`src/rtl/instr_fetch.sv`:
```
// Multi-cycle instruction fetch unit: FETCH/WAIT/EXEC/HALT sequencing, PC update
// (sequential, branch, jump), fetch timeout fault and retired-instruction count.
module instr_fetch #(
  parameter int unsigned FETCH_TIMEOUT = 15,
  parameter logic [31:0] RESET_PC      = 32'h0000_0000
) (
  input  logic        CLK,
  input  logic        Reset,
  output logic        imem_req,
  output logic [31:0] imem_addr,
  input  logic        imem_ready,
  input  logic [31:0] imem_rdata,
  output logic [31:0] instr,
  output logic [5:0]  op,
  output logic [5:0]  funct,
  output logic        instr_valid,
  input  logic        exec_done,
  input  logic        PCwrt,
  input  logic        jump,
  input  logic        branch,
  output logic [31:0] pc,
  output logic [31:0] pc4,
  output logic        halted,
  output logic        fault,
  output logic [31:0] retired
);

  typedef enum logic [1:0] {
    S_FETCH = 2'd0,
    S_WAIT  = 2'd1,
    S_EXEC  = 2'd2,
    S_HALT  = 2'd3
  } state_t;

  localparam logic [7:0] TIMEOUT_LAST = 8'(FETCH_TIMEOUT - 1);

  state_t      state, state_next;
  logic [7:0]  wait_cnt;
  logic        capture, retire, cnt_inc, to_fault;
  logic [31:0] br_off, br_target, j_target, next_pc;

  assign pc4       = pc + 32'd4;
  assign br_off    = {{14{instr[15]}}, instr[15:0], 2'b00};
  assign br_target = pc4 + br_off;
  assign j_target  = {pc4[31:28], instr[25:0], 2'b00};
  // Branch takes priority over jump when the controller asserts both.
  assign next_pc   = branch ? br_target : (jump ? j_target : pc4);

  assign imem_addr = pc;
  assign op        = instr[31:26];
  assign funct     = instr[5:0];
  assign halted    = (state == S_HALT);

  always_ff @(posedge CLK) begin
    if (Reset) state <= S_FETCH;
    else       state <= state_next;
  end

  always_comb begin
    state_next  = state;
    imem_req    = 1'b0;
    instr_valid = 1'b0;
    capture     = 1'b0;
    retire      = 1'b0;
    cnt_inc     = 1'b0;
    to_fault    = 1'b0;
    case (state)
      S_FETCH: begin
        imem_req   = 1'b1;
        state_next = S_WAIT;
      end
      S_WAIT: begin
        // Ready arriving in the expiry cycle still wins over the timeout.
        if (imem_ready) begin
          capture    = 1'b1;
          state_next = S_EXEC;
        end else if (wait_cnt == TIMEOUT_LAST) begin
          to_fault   = 1'b1;
          state_next = S_HALT;
        end else begin
          cnt_inc = 1'b1;
        end
      end
      S_EXEC: begin
        instr_valid = 1'b1;
        if (exec_done) begin
          if (PCwrt) begin
            retire     = 1'b1;
            state_next = S_FETCH;
          end else begin
            state_next = S_HALT;
          end
        end
      end
      S_HALT: state_next = S_HALT;
      default: state_next = S_FETCH;
    endcase
    if (Reset) begin
      imem_req    = 1'b0;
      instr_valid = 1'b0;
    end
  end

  always_ff @(posedge CLK) begin
    if (Reset) begin
      pc       <= RESET_PC;
      instr    <= '0;
      retired  <= '0;
      fault    <= 1'b0;
      wait_cnt <= '0;
    end else begin
      if (state == S_FETCH) wait_cnt <= '0;
      else if (cnt_inc)     wait_cnt <= wait_cnt + 8'd1;
      if (capture)  instr <= imem_rdata;
      if (to_fault) fault <= 1'b1;
      if (retire) begin
        pc      <= next_pc;
        retired <= retired + 32'd1;
      end
    end
  end

endmodule
```
`config.mk`:
```
export PLATFORM = ihp-sg13g2
export DESIGN_NAME = instr_fetch
export DESIGN_NICKNAME = d
export VERILOG_FILES = /design/src/rtl/instr_fetch.sv
export SDC_FILE = /design/constraint.sdc
export NUM_CORES = 1
export LEC_CHECK = 0
export BUFFER_PORTS_ARGS = -buffer_cell sg13g2_buf_2
export CORE_ASPECT_RATIO = 0.75
export CORE_MARGIN = 24
export CORE_UTILIZATION = 40
export CTS_BUF_LIST = sg13g2_buf_16
export CTS_CLUSTER_DIAMETER = 100
export DETAILED_ROUTE_END_ITERATION = 8
export PLACE_DENSITY = 0.62
export SYNTH_ARGS = -nofsm -noshare
export SYNTH_HDL_FRONTEND = slang
export SYNTH_SLANG_ARGS = --single-unit
export TNS_END_PERCENT = 100
```
`constraint.sdc`:
```
create_clock -name CLK -period 6.9 [get_ports CLK]
set_input_delay 2.07 -clock CLK [delete_from_list [all_inputs] [get_ports CLK]]
set_output_delay 2.07 -clock CLK [all_outputs]
set_load 0.02 [all_outputs]
```
==> results.ini, run 1 <==
[global_routing]
grt_util_all_layers = 0.08938
grt_antenna_before_repair = 0
grt_pass1_wl_um = 59480
grt_max_degree = 17
overflow = 0
grt_pass1_vias = 8506

[cells_and_area]
nets = 1434
fillers = 2233
n_antenna_cell = 0
final_cell_mix = buf_2, nand2_1, nor2_1, dfrbpq_1, tiehi
drive_above_1_share = 0.1693
syn_to_final_growth_pct = 20.03
final_common_cell = buf_2

[power]
power_frac_seq = 0.556
switchingPower_uw = 288.1
cellPowerDensity_nw_per_um2 = 86.67
p_total_uw = 1530
power.share.clock = 0.362
leakage_uw = 1.209
ir_worst_vdd_v = 0.002469
switching_share = 0.1883
p_int_uw = 1241
power_frac_comb = 0.082

[placed_design]
gp_congestion = 0.5537
dp_hpwl_um = 32570
port_buffers = 208
dp_slack_ps = 2472

[critical_path]
cp.required_ps = 4830
cpMostUsedCell = nand4_1
crit_fanout = 8
cp_top_family = simple AND/OR/NAND/NOR gates
worstPathCellList = nand4_1, nor4_2, nand4_1, nor3_2, and3_1, and2_1, nand3_1, xnor2_1, buf_2
path_class = reg2out
startpoint_type = register
r2r-start = imem_addr[2]$_SDFFE_PP0P_
endpoint_kind = output pin
cp_num_buf_inv = 1
arrival_ps = 2600
crit_start = imem_addr[2]$_SDFFE_PP0P_
cpPeakStageDelay_ps = 450
slowest_stage = nand4_1

[logic_synthesis]
synth-compound-area-share = 0.1530
synth_comb_area_leader = simple AND/OR/NAND/NOR gates
ys.flop_type = dfrbpq_1
synth.area.top_cells = dfrbpq_1, nand2_1, buf_1
yosys.area.top_type_share = 0.3497
ys_warn_count = 1
ys_seq_area_frac = 0.3497
synth-seq-cells = 105
netlist_area_um2 = 14710
synthCells = 1125
synth.distinct_cells = 37
synthSimpleGateAreaFrac = 0.2972
avgSynthCellArea_um2 = 13.07
yosysTopAreaCell = dfrbpq_1
yosys.area_share.xor_xnor = 0.08388
muxShareOfSynthArea = 0.02097

[floorplanning]
fp.dieArea_um2 = 57680
initial_core_util = 0.4090
rows = 43
die_w_um = 269.4
core_um2 = 35970
die-height_um = 214.1
taps = 0
ios = 215

[sta]
worstMarginPinSlew_ps = 483.6
finalHoldViolCount = 0
setup_violations = 0
slew_viol_final = 0
drv_fanout = 1
rsz0062_at_grt = no
slew_headroom = 0.8071
post-route-period-util = 0.6774
setup_slack_ps = 2226
finClkSkew_ps = 6.943
finalCriticalPeriod_ps = 4674
fmax_mhz = 213.9
tns_ps = 0

[hold_path]
holdCritStartpoint = fault$_SDFFE_PP0P_
min_path_type = reg2reg

[clock_network]
cts_tree = done
ctsHoldBuffers = 0
cts_setup_buffers = 0
cts_max_path_buffers = 2
cts-resized-gates = 0
clock_latency_ps = 220
h-tree-depth = 4
cts-buffers-inserted = 17
clk_pin_slew_ps = 30
cts_root_buf = buf_16
clock-sinks = 105

[routing]
postRouteWirelength_um = 39740
vias = 8219
wl_metal2_um = 19130
ant_nets = 0
initialDrtViolationCount = 437
drc = 0
metal4_length_um = 1047
route.metal3.wl_um = 19520
viasPerCell = 5.871
dr.pass1.iters = 5
wl_per_cell_um = 28.39

[run]
cap_violations = 0

[status]
violations = max-fanout violations
status = finished with violations

logic make-up (layout without fill, tap and decap cells):
family / count (synthesis) / after routing
XOR/XNOR: 85 / 85
AO/OA/AOI/OAI: 222 / 222
flip-flops: 105 / 105
AND/OR/NAND/NOR: 500 / 500
buffers and inverters: 194 / 360
multiplexers: 17 / 17
other: 2 / 111
power groups by stage:
stage,Combinational (µW),Clock [µW],Sequential (µW)
final,125,554,851
after global routing,139,585,852
after CTS,124,564,851
after detailed placement,124,0,858
after global placement,123,0,858
after floorplan,77.0,0,859
per-stage QoR:
stage                     cell area, µm²  hold slack [ps]  instances  utilization
final                              17660            303.5       1400       0.4909
after global routing               17660            332.1       1400       0.4909
after floorplan                    15500            310.0       1234            -
after detailed placement           16850            301.6       1376       0.4684
after CTS                          17660            309.5       1400       0.4909
after global placement             16850            277.5       1376       0.4684
layout make-up:
cell class                      count  area, µm²  area share
Tie cell                          111      805.6     0.04563
Clock inverter                      7      38.10    0.002158
Sequential cell                   105       5144      0.2913
Multi-Input combinational cell    824       8165      0.4624
Clock buffer                       17      771.1     0.04367
Inverter                           47      257.6     0.01459
Timing Repair Buffer              289       2475      0.1402
layer usage:
layer   global-route usage  share of wire  vias up
Metal1                   -              -     4282
Metal2              0.1991           0.48     3754
Metal3              0.1612           0.49      175
Metal4           0.0009096          0.026        8
Metal5                   0         0.0013        -
state kept, by name (all words and copies together) (netlist names):
register	cells
fault	1
instr	32
retired	32
state	2
wait_cnt	8
imem_addr	30
worst paths after layout:
kind                                endpoint  slack, ps  cells past startpoint
hold reg to reg           fault$_SDFFE_PP0P_        300                      2
hold / removal            fault$_SDFFE_PP0P_        300                      2
setup / recovery                     pc4[31]       2230                      9
setup reg to reg  imem_addr[30]$_SDFFE_PP0P_       3730                     12
worst reg2reg max path: cells and delay by family (launching register included):
family,cells,stage delay (ps)
simple gates,5,1410
compound gates,4,730
xor+xnor,2,480
flops,1,250
mux,1,190
cells in the mapped netlist (16+ instances only):
cell type and n:
nor3_1 37, xor2_1 32, and2_1 27, nor2_1 126
nand4_1 23, buf_1 132, inv_1 46, dfrbpq_1 105
a21oi_1 97, nand2b_1 16, mux2_1 17, nand2_1 135
nand3_1 50, a22oi_1 16, o21ai_1 67, a221oi_1 31
xnor2_1 53
(Power assumes the default switching activity.)
==> run 2: changes to the inputs <==
- ABC_AREA: default -> 1
- PLACE_DENSITY: 0.62 -> 0.67
- clock period: 6.9 -> 3.8 ns (I/O delays scaled with it)
==> run 2 against run 1 <==
The flow finishes with violations (max-fanout violations, negative setup slack). Setup slack got worse by 2200 ps. Power increased by 88%. Global-route usage decreased by 0.42 points. Clock skew decreased by 3.9 ps. Cell area decreased by 9.0%. Hold slack got worse by 1.6 ps. Critical path depth increased by 19. Cell count decreased by 7.1%.
==> results.ini, run 2 <==
[floorplanning]
rows = 38  ; -12%
initial_core_util = 0.4165  ; +0.007507
ios = 215  ; unchanged
die-height_um = 197.3  ; -7.8%
fp.dieArea_um2 = 48750  ; -15%
taps = 0  ; unchanged
die_w_um = 247.1  ; -8.3%
core_um2 = 28540  ; -21%

[sta]
fmax_mhz = 263.1
setup_violations = 1  ; +1
finalHoldViolCount = 0  ; unchanged
setup_slack_ps = -0.8507  ; -2227 ps
tns_ps = -0.8507  ; -0.8507 ps
worstMarginPinSlew_ps = 391.1  ; -92.49 ps
post-route-period-util = 1.000
slew_headroom = 0.8440  ; +0.03689
finalCriticalPeriod_ps = 3801
whs_ps = 301.9  ; -1.589 ps
drv_fanout = 1  ; unchanged
rsz0062_at_grt = yes
finClkSkew_ps = 3.072  ; -3.872 ps
slew_viol_final = 0  ; unchanged

[routing]
vias = 6923  ; -16%
postRouteWirelength_um = 32060  ; -19%
ant_nets = 0  ; unchanged
viasPerCell = 5.321  ; -9.4%
drc = 0  ; unchanged
wl_per_cell_um = 24.64  ; -13%
dr.pass1.iters = 5  ; unchanged
initialDrtViolationCount = 415  ; -5.0%

[power]
ir_worst_vdd_v = 0.003912  ; +58%
leakage_uw = 0.8612  ; -29%
power_frac_comb = 0.110  ; +0.028
switchingPower_uw = 570.1  ; +98%
switching_share = 0.1977  ; +0.009379
power.share.clock = 0.341  ; -0.021
p_total_uw = 2884  ; +88%
power_frac_seq = 0.549  ; -0.007
p_int_uw = 2313  ; +86%
cellPowerDensity_nw_per_um2 = 179.5  ; +110%

[clock_network]
cts_max_path_buffers = 2  ; unchanged
clk_pin_slew_ps = 30  ; about the same
clock-sinks = 105  ; unchanged
h-tree-depth = 4  ; unchanged
clock_latency_ps = 220  ; about the same
cts-buffers-inserted = 17  ; unchanged
cts_tree = done
cts_root_buf = buf_16

[hold_path]
holdCritStartpoint = instr[30]$_SDFFE_PP0P_
min_path_type = reg2reg
whs_endpoint = instr[30]$_SDFFE_PP0P_
min_path_cells = 2  ; unchanged

[critical_path]
cpPeakStageDelay_ps = 180  ; -270 ps
reg2reg_depth = 40  ; +28
slowest_stage = dfrbpq_1
cpMostUsedCell = nand2_2
path_class = reg2out
r2r_end = imem_addr[31]$_SDFFE_PP0P_
r2r-start = imem_addr[2]$_SDFFE_PP0P_
arrival_ps = 2660  ; +60 ps
crit_fanout = 3  ; -5
startpoint_type = register
endpoint_kind = output pin
cp.required_ps = 2660  ; -2170 ps
reg2reg_slack_ps = 280  ; -3450 ps

[global_routing]
grt_antenna_before_repair = 0  ; unchanged
grt_pass1_wl_um = 48190  ; -19%
grt_pass1_vias = 7032  ; -17%
overflow = 0  ; unchanged
grt_util_all_layers = 0.08522  ; -0.004164
grt_max_degree = 17  ; unchanged

[logic_synthesis]
synth-seq-cells = 105  ; unchanged
synth.most_common_cell = inv_1
ys_seq_area_frac = 0.4327  ; +0.08298
netlist_area_um2 = 11890  ; -19%
synth.distinct_cells = 29  ; -22%
yosys.area.top_type_share = 0.4327  ; +0.08298
yosys-top-cells-count = inv_1, dfrbpq_1, nand2_1, nor2_1, buf_1
ys.flop_type = dfrbpq_1
synthCells = 886  ; -21%
ys_warn_count = 1  ; unchanged
avgSynthCellArea_um2 = 13.42  ; +2.6%
synth.area.top_cells = dfrbpq_1, a221oi_1, inv_1
yosysTopAreaCell = dfrbpq_1

[placed_design]
port_buffers = 208  ; unchanged
dp_hpwl_um = 25840  ; -21%
gp_congestion = 0.5736  ; +3.6%
dp_cells = 1180  ; -14%

[cells_and_area]
multi_input_area_um2 = 5476  ; -33%
n_antenna_cell = 0  ; unchanged
stdcell_count = 1301  ; -7.1%
drive_above_1_share = 0.2291  ; +0.05977
ff_latch_area_um2 = 5146  ; about the same
final_cell_mix = buf_2, buf_1, inv_1, tiehi, dfrbpq_1
fillers = 1661  ; -26%
final_common_cell = buf_2
syn_to_final_growth_pct = 35.18
nets = 1335  ; -6.9%

[status]
violations = max-fanout violations, negative setup slack
status = finished with violations

[run]
cap_violations = 0  ; unchanged

-- run 2: worst max-delay path by stage --
stage,start,end
4_1_cts,imem_addr[2]$_SDFFE_PP0P_,pc4[31]
6_report,imem_addr[2]$_SDFFE_PP0P_,pc4[31]
5_1_grt,imem_addr[4]$_SDFFE_PP0P_,pc4[31]
3_5_place_dp,imem_addr[4]$_SDFFE_PP0P_,pc4[31]
3_3_place_gp,imem_addr[4]$_SDFFE_PP0P_,pc4[31]
2_1_floorplan,imem_addr[2]$_SDFFE_PP0P_,pc4[31]
-- run 2: layout make-up --
class,count,area share
multi-input combinational,561,0.3407
inverter,133,0.04618
sequential,105,0.3202
clock inverter,7,0.002371
clock buffer,17,0.04798
timing repair buffer,367,0.1924
tie,111,0.05013
-- run 2: layer usage --
| metal | vias to the layer above | wire length (µm) | GRT usage |
|---|---|---|---|
| Metal1 | 3685 | - | - |
| Metal2 | 3113 | 16790 | 0.2018 |
| Metal3 | 125 | 14420 | 0.1434 |
| Metal4 | 0 | 849 | 0.001867 |
| Metal5 | - | 0 | 0 |
-- run 2: cell families after synthesis --
group           count (synthesis)  synth area share
xor+xnor                       36           0.04396
flops                         105            0.4327
buf+inv                       218            0.1146
other cells                     2          0.001221
simple gates                  346            0.2479
compound gates                179            0.1596
-- run 2: power groups by stage --
| stage | clock network, µW | registers, µW | logic [µW] |
|---|---|---|---|
| floorplan | 0 | 1610 | 177 |
| detailed placement | 0 | 1590 | 307 |
| global route | 1040 | 1590 | 352 |
| finish | 984 | 1580 | 318 |
| CTS | 1000 | 1580 | 310 |
| global placement | 0 | 1590 | 305 |
-- run 2: critical path: cells and delay by family (launching register included) --
family / cells / cell delay, ps
AND/OR/NAND/NOR: 24 / 1950
flip-flops: 1 / 180
buffers and inverters: 3 / 190
XOR/XNOR: 1 / 110
-- run 2: what timing repair did --
item                                    4_1_cts  5_1_grt
hold buffers                                  0        0
pin swaps                                    14       29
resized for setup                             8       34
setup buffers                                70       52
endpoints found under the setup margin        5       22
cloned                                        0        0
-- run 2: through the flow --
| step | area, µm² | utilization | setup slack (ps) |
|---|---|---|---|
| detailed placement | 14380 | 0.5039 | -9.111 |
| global route | 16070 | 0.5630 | -258.7 |
| finish | 16070 | 0.5630 | -0.8507 |
| global placement | 14380 | 0.5039 | 56.93 |
| CTS | 15740 | 0.5514 | -76.10 |
| floorplan | 12680 | - | 104.1 |
